**src/rtl/host_byte_framer_if.sv**
```systemverilog
// Bundles the byte-link and 64-bit word-side signals of host_byte_framer.
// The master modport is the framer; the slave modport is the host/core side.
interface host_byte_framer_if #(
    parameter int CMD_W = 16
);
    logic [7:0]       rx_byte;
    logic             rx_valid;
    logic             rx_ready;
    logic [CMD_W-1:0] cmd;
    logic             cmd_hasAny;
    logic             cmd_consume;
    logic [63:0]      in;
    logic             in_isReady;
    logic             in_canReceive;
    logic [63:0]      out;
    logic             out_isReady;
    logic             out_canReceive;
    logic [7:0]       tx_byte;
    logic             tx_valid;
    logic             tx_ready;
    logic             err_badHeader;

    modport master (
        input  rx_byte, rx_valid, cmd_consume, in_canReceive, out, out_isReady, tx_ready,
        output rx_ready, cmd, cmd_hasAny, in, in_isReady, out_canReceive, tx_byte, tx_valid,
               err_badHeader
    );

    modport slave (
        output rx_byte, rx_valid, cmd_consume, in_canReceive, out, out_isReady, tx_ready,
        input  rx_ready, cmd, cmd_hasAny, in, in_isReady, out_canReceive, tx_byte, tx_valid,
               err_badHeader
    );
endinterface

```
**src/rtl/host_byte_framer.sv**
```systemverilog
// Byte-serial host bridge: parses host bytes into command and 64-bit data words,
// and serialises 64-bit result words back into bytes, one register per direction.
module host_byte_framer #(
    parameter int CMD_W     = 16,
    parameter int CMD_BYTES = 2
) (
    input logic                clk,
    input logic                rst,
    host_byte_framer_if.master bus
);
    typedef enum logic [1:0] {S_HDR, S_CMD, S_DATA} rx_state_t;

    rx_state_t   state, state_nx;
    logic        rx_ready;
    logic        rx_fire;
    logic        cmd_done;
    logic        word_done;
    logic [63:0] rx_shift;
    logic [63:0] rx_payload;
    logic [2:0]  byte_cnt;
    logic [7:0]  words_left;
    logic [63:0] tx_shift;
    logic [3:0]  tx_cnt;

    // Header 0x80 stalls only while an unconsumed command is still held.
    always_comb begin
        rx_ready = 1'b0;
        unique case (state)
            S_HDR:   rx_ready = !(bus.rx_byte == 8'h80 && bus.cmd_hasAny && !bus.cmd_consume);
            S_CMD:   rx_ready = 1'b1;
            S_DATA:  rx_ready = !bus.in_isReady || bus.in_canReceive;
            default: rx_ready = 1'b0;
        endcase
        if (!rst) rx_ready = 1'b0;
    end

    assign bus.rx_ready = rx_ready;
    assign rx_fire      = rx_ready && bus.rx_valid;
    assign rx_payload   = {rx_shift[55:0], bus.rx_byte};
    assign cmd_done     = rx_fire && (state == S_CMD) && (byte_cnt == 3'(CMD_BYTES - 1));
    assign word_done    = rx_fire && (state == S_DATA) && (byte_cnt == 3'd7);

    always_ff @(posedge clk or negedge rst) begin
        if (!rst) state <= S_HDR;
        else      state <= state_nx;
    end

    always_comb begin
        state_nx = state;
        if (rx_fire) begin
            unique case (state)
                S_HDR: begin
                    if (!bus.rx_byte[7])           state_nx = S_DATA;
                    else if (bus.rx_byte == 8'h80) state_nx = S_CMD;
                end
                S_CMD:   if (cmd_done) state_nx = S_HDR;
                S_DATA:  if (word_done && words_left == 8'd1) state_nx = S_HDR;
                default: state_nx = S_HDR;
            endcase
        end
    end

    always_ff @(posedge clk or negedge rst) begin
        if (!rst) begin
            rx_shift          <= '0;
            byte_cnt          <= '0;
            words_left        <= '0;
            bus.cmd           <= '0;
            bus.cmd_hasAny    <= 1'b0;
            bus.in            <= '0;
            bus.in_isReady    <= 1'b0;
            bus.err_badHeader <= 1'b0;
        end else begin
            if (rx_fire) begin
                if (state == S_HDR) begin
                    byte_cnt <= '0;
                    if (!bus.rx_byte[7])           words_left <= {1'b0, bus.rx_byte[6:0]} + 8'd1;
                    else if (bus.rx_byte != 8'h80) bus.err_badHeader <= 1'b1;
                end else begin
                    rx_shift <= rx_payload;
                    byte_cnt <= cmd_done ? '0 : byte_cnt + 3'd1;
                end
            end

            if (cmd_done) begin
                bus.cmd        <= rx_payload[CMD_W-1:0];
                bus.cmd_hasAny <= 1'b1;
            end else if (bus.cmd_consume) begin
                bus.cmd_hasAny <= 1'b0;
            end

            // A word completing on the transfer edge wins over the clear.
            if (word_done) begin
                bus.in         <= rx_payload;
                bus.in_isReady <= 1'b1;
                words_left     <= words_left - 8'd1;
            end else if (bus.in_isReady && bus.in_canReceive) begin
                bus.in_isReady <= 1'b0;
            end
        end
    end

    always_ff @(posedge clk or negedge rst) begin
        if (!rst) begin
            tx_shift <= '0;
            tx_cnt   <= '0;
        end else if (tx_cnt == 4'd0) begin
            if (bus.out_isReady) begin
                tx_shift <= bus.out;
                tx_cnt   <= 4'd8;
            end
        end else if (bus.tx_ready) begin
            tx_shift <= {tx_shift[55:0], 8'h00};
            tx_cnt   <= tx_cnt - 4'd1;
        end
    end

    assign bus.tx_byte        = tx_shift[63:56];
    assign bus.tx_valid       = (tx_cnt != 4'd0);
    assign bus.out_canReceive = rst && (tx_cnt == 4'd0);
endmodule

```
**src/flat_wrapper.sv**
```systemverilog
// flat-port wrapper written by rule: the top's interface ports become plain ports
module host_byte_framer_flat 
#(
    parameter int CMD_W     = 16,
    parameter int CMD_BYTES = 2
)
  (clk, rst, bus_rx_byte, bus_rx_valid, bus_cmd_consume, bus_in_canReceive, bus_out, bus_out_isReady, bus_tx_ready, bus_rx_ready, bus_cmd, bus_cmd_hasAny, bus_in, bus_in_isReady, bus_out_canReceive, bus_tx_byte, bus_tx_valid, bus_err_badHeader);
  host_byte_framer_if #(.CMD_W(CMD_W)) bus_i ();
  input logic clk;
  input logic rst;
  input wire logic [$bits(bus_i.rx_byte)-1:0] bus_rx_byte;
  input wire logic [$bits(bus_i.rx_valid)-1:0] bus_rx_valid;
  input wire logic [$bits(bus_i.cmd_consume)-1:0] bus_cmd_consume;
  input wire logic [$bits(bus_i.in_canReceive)-1:0] bus_in_canReceive;
  input wire logic [$bits(bus_i.out)-1:0] bus_out;
  input wire logic [$bits(bus_i.out_isReady)-1:0] bus_out_isReady;
  input wire logic [$bits(bus_i.tx_ready)-1:0] bus_tx_ready;
  output wire logic [$bits(bus_i.rx_ready)-1:0] bus_rx_ready;
  output wire logic [$bits(bus_i.cmd)-1:0] bus_cmd;
  output wire logic [$bits(bus_i.cmd_hasAny)-1:0] bus_cmd_hasAny;
  output wire logic [$bits(bus_i.in)-1:0] bus_in;
  output wire logic [$bits(bus_i.in_isReady)-1:0] bus_in_isReady;
  output wire logic [$bits(bus_i.out_canReceive)-1:0] bus_out_canReceive;
  output wire logic [$bits(bus_i.tx_byte)-1:0] bus_tx_byte;
  output wire logic [$bits(bus_i.tx_valid)-1:0] bus_tx_valid;
  output wire logic [$bits(bus_i.err_badHeader)-1:0] bus_err_badHeader;
  assign bus_i.rx_byte = bus_rx_byte;
  assign bus_i.rx_valid = bus_rx_valid;
  assign bus_i.cmd_consume = bus_cmd_consume;
  assign bus_i.in_canReceive = bus_in_canReceive;
  assign bus_i.out = bus_out;
  assign bus_i.out_isReady = bus_out_isReady;
  assign bus_i.tx_ready = bus_tx_ready;
  assign bus_rx_ready = bus_i.rx_ready;
  assign bus_cmd = bus_i.cmd;
  assign bus_cmd_hasAny = bus_i.cmd_hasAny;
  assign bus_in = bus_i.in;
  assign bus_in_isReady = bus_i.in_isReady;
  assign bus_out_canReceive = bus_i.out_canReceive;
  assign bus_tx_byte = bus_i.tx_byte;
  assign bus_tx_valid = bus_i.tx_valid;
  assign bus_err_badHeader = bus_i.err_badHeader;
  host_byte_framer #(.CMD_W(CMD_W), .CMD_BYTES(CMD_BYTES)) u_core (.clk(clk), .rst(rst), .bus(bus_i));
endmodule
```
**config.mk**
```make
export PLATFORM = ihp-sg13g2
export DESIGN_NAME = host_byte_framer_flat
export DESIGN_NICKNAME = d
export VERILOG_FILES = /design/src/rtl/host_byte_framer_if.sv /design/src/rtl/host_byte_framer.sv /design/src/flat_wrapper.sv
export SDC_FILE = /design/constraint.sdc
export NUM_CORES = 1
export LEC_CHECK = 0
export BUFFER_PORTS_ARGS = -buffer_cell sg13g2_buf_2
export CORE_UTILIZATION = 55
export CTS_CLUSTER_SIZE = 5
export DETAILED_ROUTE_END_ITERATION = 12
export PLACE_DENSITY = 0.81
export SYNTH_ARGS = -nofsm -noshare
export SYNTH_HDL_FRONTEND = slang
export SYNTH_SLANG_ARGS = --single-unit
```
**constraint.sdc**
```tcl
create_clock -name clk -period 1.95 [get_ports clk]
set_input_delay 0.2925 -clock clk [delete_from_list [all_inputs] [get_ports clk]]
set_output_delay 0.2925 -clock clk [all_outputs]
set_load 0.01 [all_outputs]
```
### After elaboration in Yosys (flattened, before gate mapping)

Cells that the tools add are included.

| storage, ports and cells | value |
|---|---|
| register bits | 220 |
| word-level logic and storage cells | 78 |
| output and inout port bits | 94 |

| cells by class | value |
|---|---|
| mux-type cells | 23 |
| add/sub/neg operators | 4 |
| reductions and logical operators | 27 |
| equality and inequality tests | 12 |
| bitwise logic cells | 1 |

Operator list:

| operator | number |
|---|---|
| two-way mux 64 bit | 3 |
| two-way mux 8 bit | 4 |
| two-way mux 4 bit | 3 |
| logical AND 1 bit | 10 |
| nonzero test 2 bit | 5 |
| adder 7 x 1 -> 8 bit (second input constant) | 1 |
| equality test 8 x 1 -> 1 bit (second input constant) | 1 |
| equality test 8 bit (second input constant) | 1 |
| two-way mux 2 bit | 4 |
| inequality test 8 bit (second input constant) | 1 |
| AND reduction 4 bit | 2 |
| subtractor 8 x 1 -> 8 bit (second input constant) | 1 |
| two-way mux 3 bit | 2 |
| case mux 2 bit (3 select lines) | 1 |
| two-way mux 1 bit | 5 |
| logical NOT 4 bit | 1 |
| inequality test 2 x 1 -> 1 bit (second input constant) | 2 |
| inequality test 2 bit (second input constant) | 2 |
| AND reduction 2 bit | 2 |
| nonzero test 4 bit | 1 |
| subtractor 4 x 1 -> 4 bit (second input constant) | 1 |
| adder 3 x 1 -> 3 bit (second input constant) | 1 |
| equality test 3 x 1 -> 1 bit (second input constant) | 1 |
| equality test 3 bit (second input constant) | 1 |
| 9 further kinds | 11 |

### Logic depth before layout (Yosys ltp)

Gate-level depths: netlist of run 1.

| depth | value |
|---|---|
| depth in word-level cells | 12 |
| gate-level depth with buffers | 10 |
| gate-level depth less buffers | 5 |

### Worst setup path before layout of run 1

OpenSTA, ideal clock, no wires.

| timing path | value |
|---|---|
| path kind | input port to flip-flop |
| start | in bus_rx_byte[6] |
| end | reg u_core.bus.cmd[7] (netlist name) |
| stages on the path | 9 |
| data arrival time | 1.381 ns |
| path slack | 0.447 ns |
| data required time | 1.828 ns |
| buffers on the path | 4 |
| setup time | 0.122 ns |
| path through | buf_4 > nor4_2 > nand4_1 > a221oi_1 > buf_2 > nand3b_1 > buf_8 > buf_16 > mux2_1 |

| on the way | value |
|---|---|
| word-level cells in the longest chain between the ends | 9 |

RTL lines:

| item | RTL line | RTL |
|---|---|---|
| start: declaration | flat_wrapper.sv:11 | `input wire logic [$bits(bus_i.rx_byte)-1:0] bus_rx_byte;` |
| equality test 8 bit | host_byte_framer.sv:29 | `S_HDR: rx_ready = !(bus.rx_byte == 8'h80 && bus.cmd_hasAny && !bus.cmd_consume);` |
| logical AND 1 bit (2 in series) | host_byte_framer.sv:29 |  |
| logical NOT 1 bit | host_byte_framer.sv:29 |  |
| case mux 1 bit (3 select lines) | host_byte_framer.sv:28 | `unique case (state)` |
| two-way mux 1 bit | host_byte_framer.sv:34 | `if (!rst) rx_ready = 1'b0;` |
| logical AND 1 bit | host_byte_framer.sv:38 | `assign rx_fire = rx_ready && bus.rx_valid;` |
| logical AND 1 bit (2 in series) | host_byte_framer.sv:40 | `assign cmd_done = rx_fire && (state == S_CMD) && (byte_cnt == 3'(CMD_BYTES - 1));` |

No other way between the ends.
A chain may end at the register's enable or synchronous reset.

### Worst setup path in the final report of run 1

| timing path | value |
|---|---|
| start | reg u_core.tx_cnt[1] |
| end | reg u_core.tx_shift[28] |

| on the way | value |
|---|---|
| word-level cells in the longest chain between the ends | 3 |
| elaborated cells on any way between the ends | 5 |
| those cells by class | eq/ne: 1; mux: 1; reduce/logical: 3 |

RTL lines:

| item | RTL line | RTL |
|---|---|---|
| start: declaration | host_byte_framer.sv:23 | `logic [3:0] tx_cnt;` |
| start signal: assignment | host_byte_framer.sv:114 | `tx_cnt <= tx_cnt - 4'd1;` |
| logical NOT 4 bit (*) | host_byte_framer.sv:107 | `end else if (tx_cnt == 4'd0) begin` |
| inequality test 2 bit (no source line) or nonzero test 2 bit (tied branches) | -- |  |
| AND reduction 2 bit (no source line) | -- |  |
| end signal: assignment | host_byte_framer.sv:109 | `tx_shift <= bus.out;` |
| end signal: assignment | host_byte_framer.sv:113 | `tx_shift <= {tx_shift[55:0], 8'h00};` |
| end: declaration | host_byte_framer.sv:22 | `logic [63:0] tx_shift;` |

Mark *: on every way between the ends. The rest lies on a longest branch, timed or not.

==> results of run 1 <==
==> power by group through the flow <==
stage	combinational, mW	clock (mW)	sequential, mW
after floorplan	1.47	0	8.30
after global placement	2.04	0	8.42
after detailed placement	2.13	0	8.45
after CTS	2.16	5.47	8.42
after global routing	2.41	5.65	8.52
final	2.16	5.43	8.41
==> sequential cells by signal, summed over array words and instances (netlist names) <==
| name | cells |
|---|---|
| u_core.byte_cnt | 3 |
| u_core.bus.cmd_hasAny | 1 |
| u_core.bus.in_isReady | 1 |
| u_core.tx_cnt | 4 |
| u_core.bus.in | 64 |
| u_core.rx_shift | 56 |
| u_core.words_left | 8 |
| u_core.bus.cmd | 16 |
| u_core.state | 2 |
| u_core.tx_shift | 64 |
| u_core.bus.err_badHeader | 1 |
==> worst min-delay path, stage by stage <==
cell and delay, ps:
buf_2 60, a22oi_1 70, inv_1 30
==> cell usage after synthesis <==
cell,count,share of area
a221oi_1,3,0.0025
nand2b_1,6,0.0031
or4_1,3,0.0025
buf_4,4,0.0033
o21ai_1,71,0.037
nor2b_1,6,0.0031
nand3b_1,5,0.0036
nor3_1,8,0.0042
and3_1,2,0.0015
nor4_2,2,0.0025
nand4_1,2,0.0012
mux2_1,137,0.14
inv_1,23,0.0072
nor2_1,13,0.0054
a21o_1,3,0.0022
nand2_1,66,0.027
or3_1,1,0.00073
nand3_1,7,0.0036
a21oi_1,69,0.036
and2_1,62,0.032
buf_16,6,0.016
xor2_1,2,0.0017
buf_1,33,0.014
nor4_1,3,0.0019
buf_2,21,0.011
buf_8,2,0.0027
nor2_2,1,0.00062
xnor2_1,3,0.0025
dfrbpq_1,220,0.62
nor2b_2,1,0.00073
a22oi_1,12,0.0075
or2_1,3,0.0016
==> stage by stage <==
stage	hold WS, ps	instances
floorplan	260	800
global placement	273	1020
detailed placement	278	1021
CTS	160	1078
global route	147	1078
finish	178	1078
==> area by class of cell <==
class,instances,share of cell area
inverter,23,0.00581
sequential,220,0.500
timing repair buffer,287,0.118
clock buffer,57,0.111
multi-input combinational,491,0.265
==> cell families (layout without fill, tap and decap cells) <==
| kind of cell | after synthesis | count (layout) | synth area share |
|---|---|---|---|
| flip-flops | 220 | 220 | 0.619 |
| AND/OR/NAND/NOR | 191 | 191 | 0.0961 |
| AO/OA/AOI/OAI | 158 | 158 | 0.0850 |
| multiplexers | 137 | 137 | 0.143 |
| buffers and inverters | 89 | 367 | 0.0535 |
| XOR/XNOR | 5 | 5 | 0.00417 |
==> metal layers <==
metal   track usage  vias to the layer above
Metal5            0                        -
Metal4     0.000974                        0
Metal3        0.140                      101
Metal2        0.249                     3042
Metal1            -                     3501
==> path summary, 6_finish.rpt <==
kind | startpoint | endpoint | slack [ps] | depth (start not counted)
min | bus_out[4] | u_core.tx_shift[4] | 180 | 3
max reg2reg | u_core.tx_cnt[1] | u_core.tx_shift[28] | 290 | 8
max | u_core.tx_cnt[1] | u_core.tx_shift[28] | 290 | 8
max in group asynchronous | rst | u_core.rx_shift[42] | 610 | 6
min in group asynchronous | rst | u_core.bus.in[21] | 250 | 1
min reg2reg | u_core.tx_shift[26] | u_core.tx_shift[26] | 280 | 2
==> flow_metrics.py, run 1 <==
metrics = {
    "cells_and_area": {
        "ff_latch_area_sq_um": 10800,
        "num-nets-final": 1155,
        "num_antenna_cells": 0,
        "mostFrequentLayoutCell": "dfrbpq_1",
        "layout_common_cells": "dfrbpq_1 (220), buf_2 (187), mux2_1 (137)",
        "drive_above_1_share": 0.240,
        "final_core_util": 0.698,
        "multi_input_area_sq_um": 5720,
        "area_delta_synth_final_pct": 23.6,
        "stdcell_area_sq_um": 21500,
        "fill_cells": 1257,
    },
    "die": {
        "io_pins": 173,
        "initial_core_util": 0.564,
        "row_count": 46,
        "tap-cell-count": 0,
        "die-area_sq_um": 45400,
        "die_h_um": 213,
        "core_sq_um": 30900,
        "fp.dieW_um": 213,
    },
    "clock_network": {
        "hold_buffers": 0,
        "cts_setup_buffers": 0,
        "htree_levels": 3,
        "numCtsBuffers": 53,
        "cts-resized-gates": 0,
        "clk_latency_ps": 310,
        "tritoncts": "built",
        "cts-root-buf": "buf_8",
        "clk_pin_slew_ps": 20,
        "cts.sinks": 220,
        "clock_path_buffers": 3,
    },
    "power_and_ir_drop": {
        "p_int_mw": 12.8,
        "power_frac_clock": 0.339,
        "p_per_area_nw_per_um2": 742,
        "p_sw_mw": 3.20,
        "power_frac_comb": 0.135,
        "p_leak_nw": 781,
        "power_mw": 16.0,
        "vdd_drop_max_uv": 7010,
        "swShare": 0.200,
        "pwr-share-seq": 0.526,
    },
    "timing": {
        "rsz0062_at_grt": "false",
        "slew_headroom": 0.776,
        "fmax_ghz": 0.602,
        "drv_fanout": 0,
        "finalCritPeriodShare": 0.852,
        "slew_viol_final": 0,
        "tightest_slew_ps": 562,
        "setup_viol": 0,
        "fin_crit_ps": 1660,
        "fin_setup_tns_ps": 0,
        "hold_viol": 0,
        "skew_ps": 8.57,
        "timing.final.ws_setup_ps": 288,
    },
    "critical_path": {
        "critPathLaunchType": "flop",
        "slowest_stage": "nor2b_1",
        "path_class": "reg2reg",
        "crit_family": "simple AND/OR/NAND/NOR gates",
        "crit_required_ps": 2120,
        "crit_buf_inv": 3,
        "cpPeakStageDelay_ps": 370,
        "endpoint_kind": "flop",
        "critical_path.cell_chain": "nor4_2 -> nand2b_1 -> nor2b_1 -> buf_8 -> buf_2 -> buf_1 -> nand2_1 -> o21ai_1",
        "crit_fanout": 8,
        "cp.arrival_ps": 1830,
    },
    "drt": {
        "drc": 0,
        "vias_per_cell": 6.16,
        "dr_wl_metal3_mm": 13.3,
        "via_count": 6644,
        "ant_nets": 0,
        "wirelength_mm": 32.1,
        "drt_first_iter_violations": 307,
        "wl_per_cell_um": 29.8,
        "drt_first_pass_iters": 4,
        "metal2Wirelength_mm": 18.1,
        "wl_metal4_um": 675,
        "highest_layer": "Metal4",
    },
    "synth": {
        "synth_area_sq_um": 17400,
        "seq_area_frac_synth": 0.619,
        "synth-seq-cells": 220,
        "syn_nets": 879,
        "avgSynthCellArea_sq_um": 21.8,
        "ys_types": 32,
        "syn_inst": 800,
        "ys_warn_count": 1,
    },
    "global_route": {
        "antenna_found_initial": 0,
        "grtUsageTotal": 0.0945,
        "grt_max_degree": 9,
        "grt_overflow": 0,
        "grt_pass1_wl_mm": 50.2,
        "first_global_vias": 7150,
    },
    "job": {
        "drv_cap": 0,
    },
    "placed_design": {
        "portBuffers": 172,
        "placedInstanceArea_sq_um": 19200,
        "dp_hpwl_mm": 23.6,
        "place_ws_ps": 105,
        "routabilityCongestion": 0.538,
    },
    "worst_hold_path": {
        "min_path_type": "in2reg",
    },
    "run_status": {
        "status": "complete, no violations",
    },
}
Note: power is estimated with default switching activity, not from simulation.
==> inputs of run 2 (changes only) <==
--- a/config.mk
+++ b/config.mk
@@ -5,6 +5,7 @@
 export SDC_FILE = /design/constraint.sdc
 export NUM_CORES = 1
 export LEC_CHECK = 0
+export ABC_AREA = 1
 export BUFFER_PORTS_ARGS = -buffer_cell sg13g2_buf_2
 export CORE_UTILIZATION = 55
 export CTS_CLUSTER_SIZE = 5
==> run 2 against run 1 <==
Against the previous run:
- final area increased by 0.67%
- non-clock buffer count increased by 16
- sequential share of layout area decreased by 0.33 points
- worst setup slack improved by 3.3 ps
- register-to-register slack improved by 160 ps
==> flow_metrics.py, run 2 <==
metrics = {
    "synth": {
        "synth_top_area_cell": "dfrbpq_1",
        "avgSynthCellArea_sq_um": 17.5,
        "synth_xor_area_frac": 0.00904,
        "ys_types": 28,
        "synth_ff_type": "dfrbpq_1",
        "synth_top_cells_by_area": "dfrbpq_1 (61%), o21ai_1 (11%), nand2_1 (7.3%)",
        "yosys-top-cells-count": "dfrbpq_1 (220), o21ai_1 (212), nand2_1 (177), inv_1 (91), nor2_1 (69)",
        "synth-seq-cells": 220,
        "yosys.area_share.simple": 0.149,
        "synth_area_sq_um": 17700,
        "synth_compound_area_frac": 0.142,
        "synth_comb_area_leader": "simple AND/OR/NAND/NOR gates",
        "syn_inst": 1012,
        "yosysMostFrequentCell": "dfrbpq_1",
        "synthMuxAreaShare": 0.00822,
        "ys_warn_count": 1,
        "seq_area_frac_synth": 0.610,
        "syn_nets": 1091,
        "yosysTopAreaCellShare": 0.610,
    },
    "die": {
        "io_pins": 173,
        "die-area_sq_um": 45900,
        "tap-cell-count": 0,
        "core_sq_um": 31700,
        "fp.dieW_um": 214,
        "row_count": 47,
        "die_h_um": 214,
        "initial_core_util": 0.557,
    },
    "global_route": {
        "first_global_vias": 7770,
        "grt_pass1_wl_mm": 51.6,
        "grtUsageTotal": 0.0962,
        "grt_max_degree": 9,
        "antenna_found_initial": 0,
        "grt_overflow": 0,
    },
    "timing": {
        "slew_headroom": 0.890,
        "fin_setup_tns_ps": 0,
        "setup_viol": 0,
        "hold_viol": 0,
        "finalCritPeriodShare": 0.851,
        "slew_viol_final": 0,
        "fmax_ghz": 0.603,
        "fin_crit_ps": 1660,
        "drv_fanout": 0,
        "tightest_slew_ps": 275,
        "rsz0062_at_grt": "false",
        "whs_ps": 149,
        "skew_ps": 8.61,
    },
    "job": {
        "drv_cap": 0,
    },
    "clock_network": {
        "clk_pin_slew_ps": 20,
        "clk_latency_ps": 310,
        "htree_levels": 3,
        "cts-root-buf": "buf_8",
        "cts_setup_buffers": 0,
        "cts-resized-gates": 0,
        "tritoncts": "built",
        "numCtsBuffers": 53,
        "hold_buffers": 0,
        "clock_path_buffers": 3,
        "cts.sinks": 220,
    },
    "cells_and_area": {
        "reg.largest.list": "u_core.bus.in (64), u_core.tx_shift (64), u_core.rx_shift (56)",
        "area_delta_synth_final_pct": 22.8,
        "num-nets-final": 1382,
        "drive_above_1_share": 0.195,
        "num_antenna_cells": 0,
        "fill_cells": 1401,
        "layout_common_cells": "dfrbpq_1 (220), o21ai_1 (212), buf_2 (178)",
        "mostFrequentLayoutCell": "dfrbpq_1",
    },
    "worst_hold_path": {
        "min_path_type": "in2reg",
    },
    "placed_design": {
        "portBuffers": 172,
        "dp_hpwl_mm": 25.2,
        "routabilityCongestion": 0.529,
    },
    "critical_path": {
        "path_class": "reg2out",
        "crit_fanout": 6,
        "endpoint_kind": "output port",
        "critical_path.cell_chain": "nor2_1 -> nand2_1 -> buf_1 -> buf_1 -> buf_1 -> nor2_1 -> buf_2",
        "critPathMostFrequentCell": "buf_1",
        "cpPeakStageDelay_ps": 180,
        "crit_required_ps": 1660,
        "critPathLaunchType": "flop",
        "crit_buf_inv": 4,
        "crit_family": "buffers and inverters",
        "slowest_stage": "dfrbpq_1",
        "cp.arrival_ps": 1370,
    },
    "run_status": {
        "status": "complete, no violations",
    },
    "power_and_ir_drop": {
        "p_leak_nw": 811,
        "vdd_drop_max_uv": 18500,
        "p_per_area_nw_per_um2": 753,
    },
    "drt": {
        "drt_first_pass_iters": 4,
        "drt_first_iter_violations": 407,
        "drc": 0,
        "ant_nets": 0,
        "wirelength_mm": 33.3,
        "via_count": 7581,
        "vias_per_cell": 5.81,
        "wl_per_cell_um": 25.6,
    },
}
[run 2: changes by cell type in the layout (fill, tap and decap cells not counted), moves of 12 or more]
cell / delta
a22oi_1: -12
and2_1: -62
buf_1: +35
inv_1: +68
mux2_1: -129
nand2_1: +111
nand2b_1: +47
nor2_1: +56
o21ai_1: +141
[run 2: where the power goes]
part           internal [mW]  total, mW  switching, mW
logic                   1.01       2.57           1.56
clock network           3.88       5.44           1.55
registers               7.88       8.33          0.442
total                   12.8       16.3           3.55
[run 2: cells by family after synthesis]
family,Yosys count
and+or+nand+nor,336
AOI/OAI and AO/OA,274
DFF,220
buffers and inverters,163
xor gates and xnor gates,11
muxes,8
[run 2: final cells by class]
cell class | instances | area, sq um | area share
clock buffer | 57 | 2390 | 0.110
inverter | 96 | 546 | 0.0252
multi-input combinational | 629 | 5440 | 0.251
sequential | 220 | 10800 | 0.497
timing repair buffer | 303 | 2540 | 0.117
[run 2: worst register-to-register path, delay by kind of cell (launching register included)]
family	cells	stage delay [ps]
AOI/OAI and AO/OA	1	140
DFF	1	230
buffers and inverters	3	440
and+or+nand+nor	3	540
[run 2: path summary, 6_finish.rpt]
| check | end | cells past startpoint | slack (ps) | start |
|---|---|---|---|---|
| worst max-delay path | bus_out_canReceive | 7 | 290 | u_core.tx_cnt[1] |
| min in group asynchronous | u_core.bus.in[7] | 1 | 260 | rst |
| worst max register to register | u_core.bus.in[31] | 7 | 450 | u_core.byte_cnt[0] |
| max in group asynchronous | u_core.bus.in[63] | 6 | 680 | rst |
| worst min-delay path | u_core.bus.cmd_hasAny | 2 | 150 | bus_cmd_consume |
| worst min register to register | u_core.bus.in[14] | 2 | 280 | u_core.bus.in[14] |
[run 2: stage by stage]
stage / power, mW / cells / instance area, sq um / utilization / setup slack, ps
6_report: 16.3 / 1305 / 21700 / 0.684 / 291
5_1_grt: 17.0 / 1305 / 21700 / 0.684 / 131
4_1_cts: 16.4 / 1305 / 21700 / 0.684 / 282
3_5_place_dp: 10.9 / 1248 / 19300 / 0.608 / 321
3_3_place_gp: 10.8 / 1248 / 19300 / 0.608 / 405
2_1_floorplan: 10.1 / 1012 / 17700 / - / 709
[run 2: routing by layer]
layer | GRT usage | wire length (um) | up-vias
Metal5 | 0 | 6 | -
Metal1 | - | - | 4043
Metal2 | 0.246 | 18300 | 3414
Metal3 | 0.146 | 14200 | 120
Metal4 | 0.00270 | 814 | 4
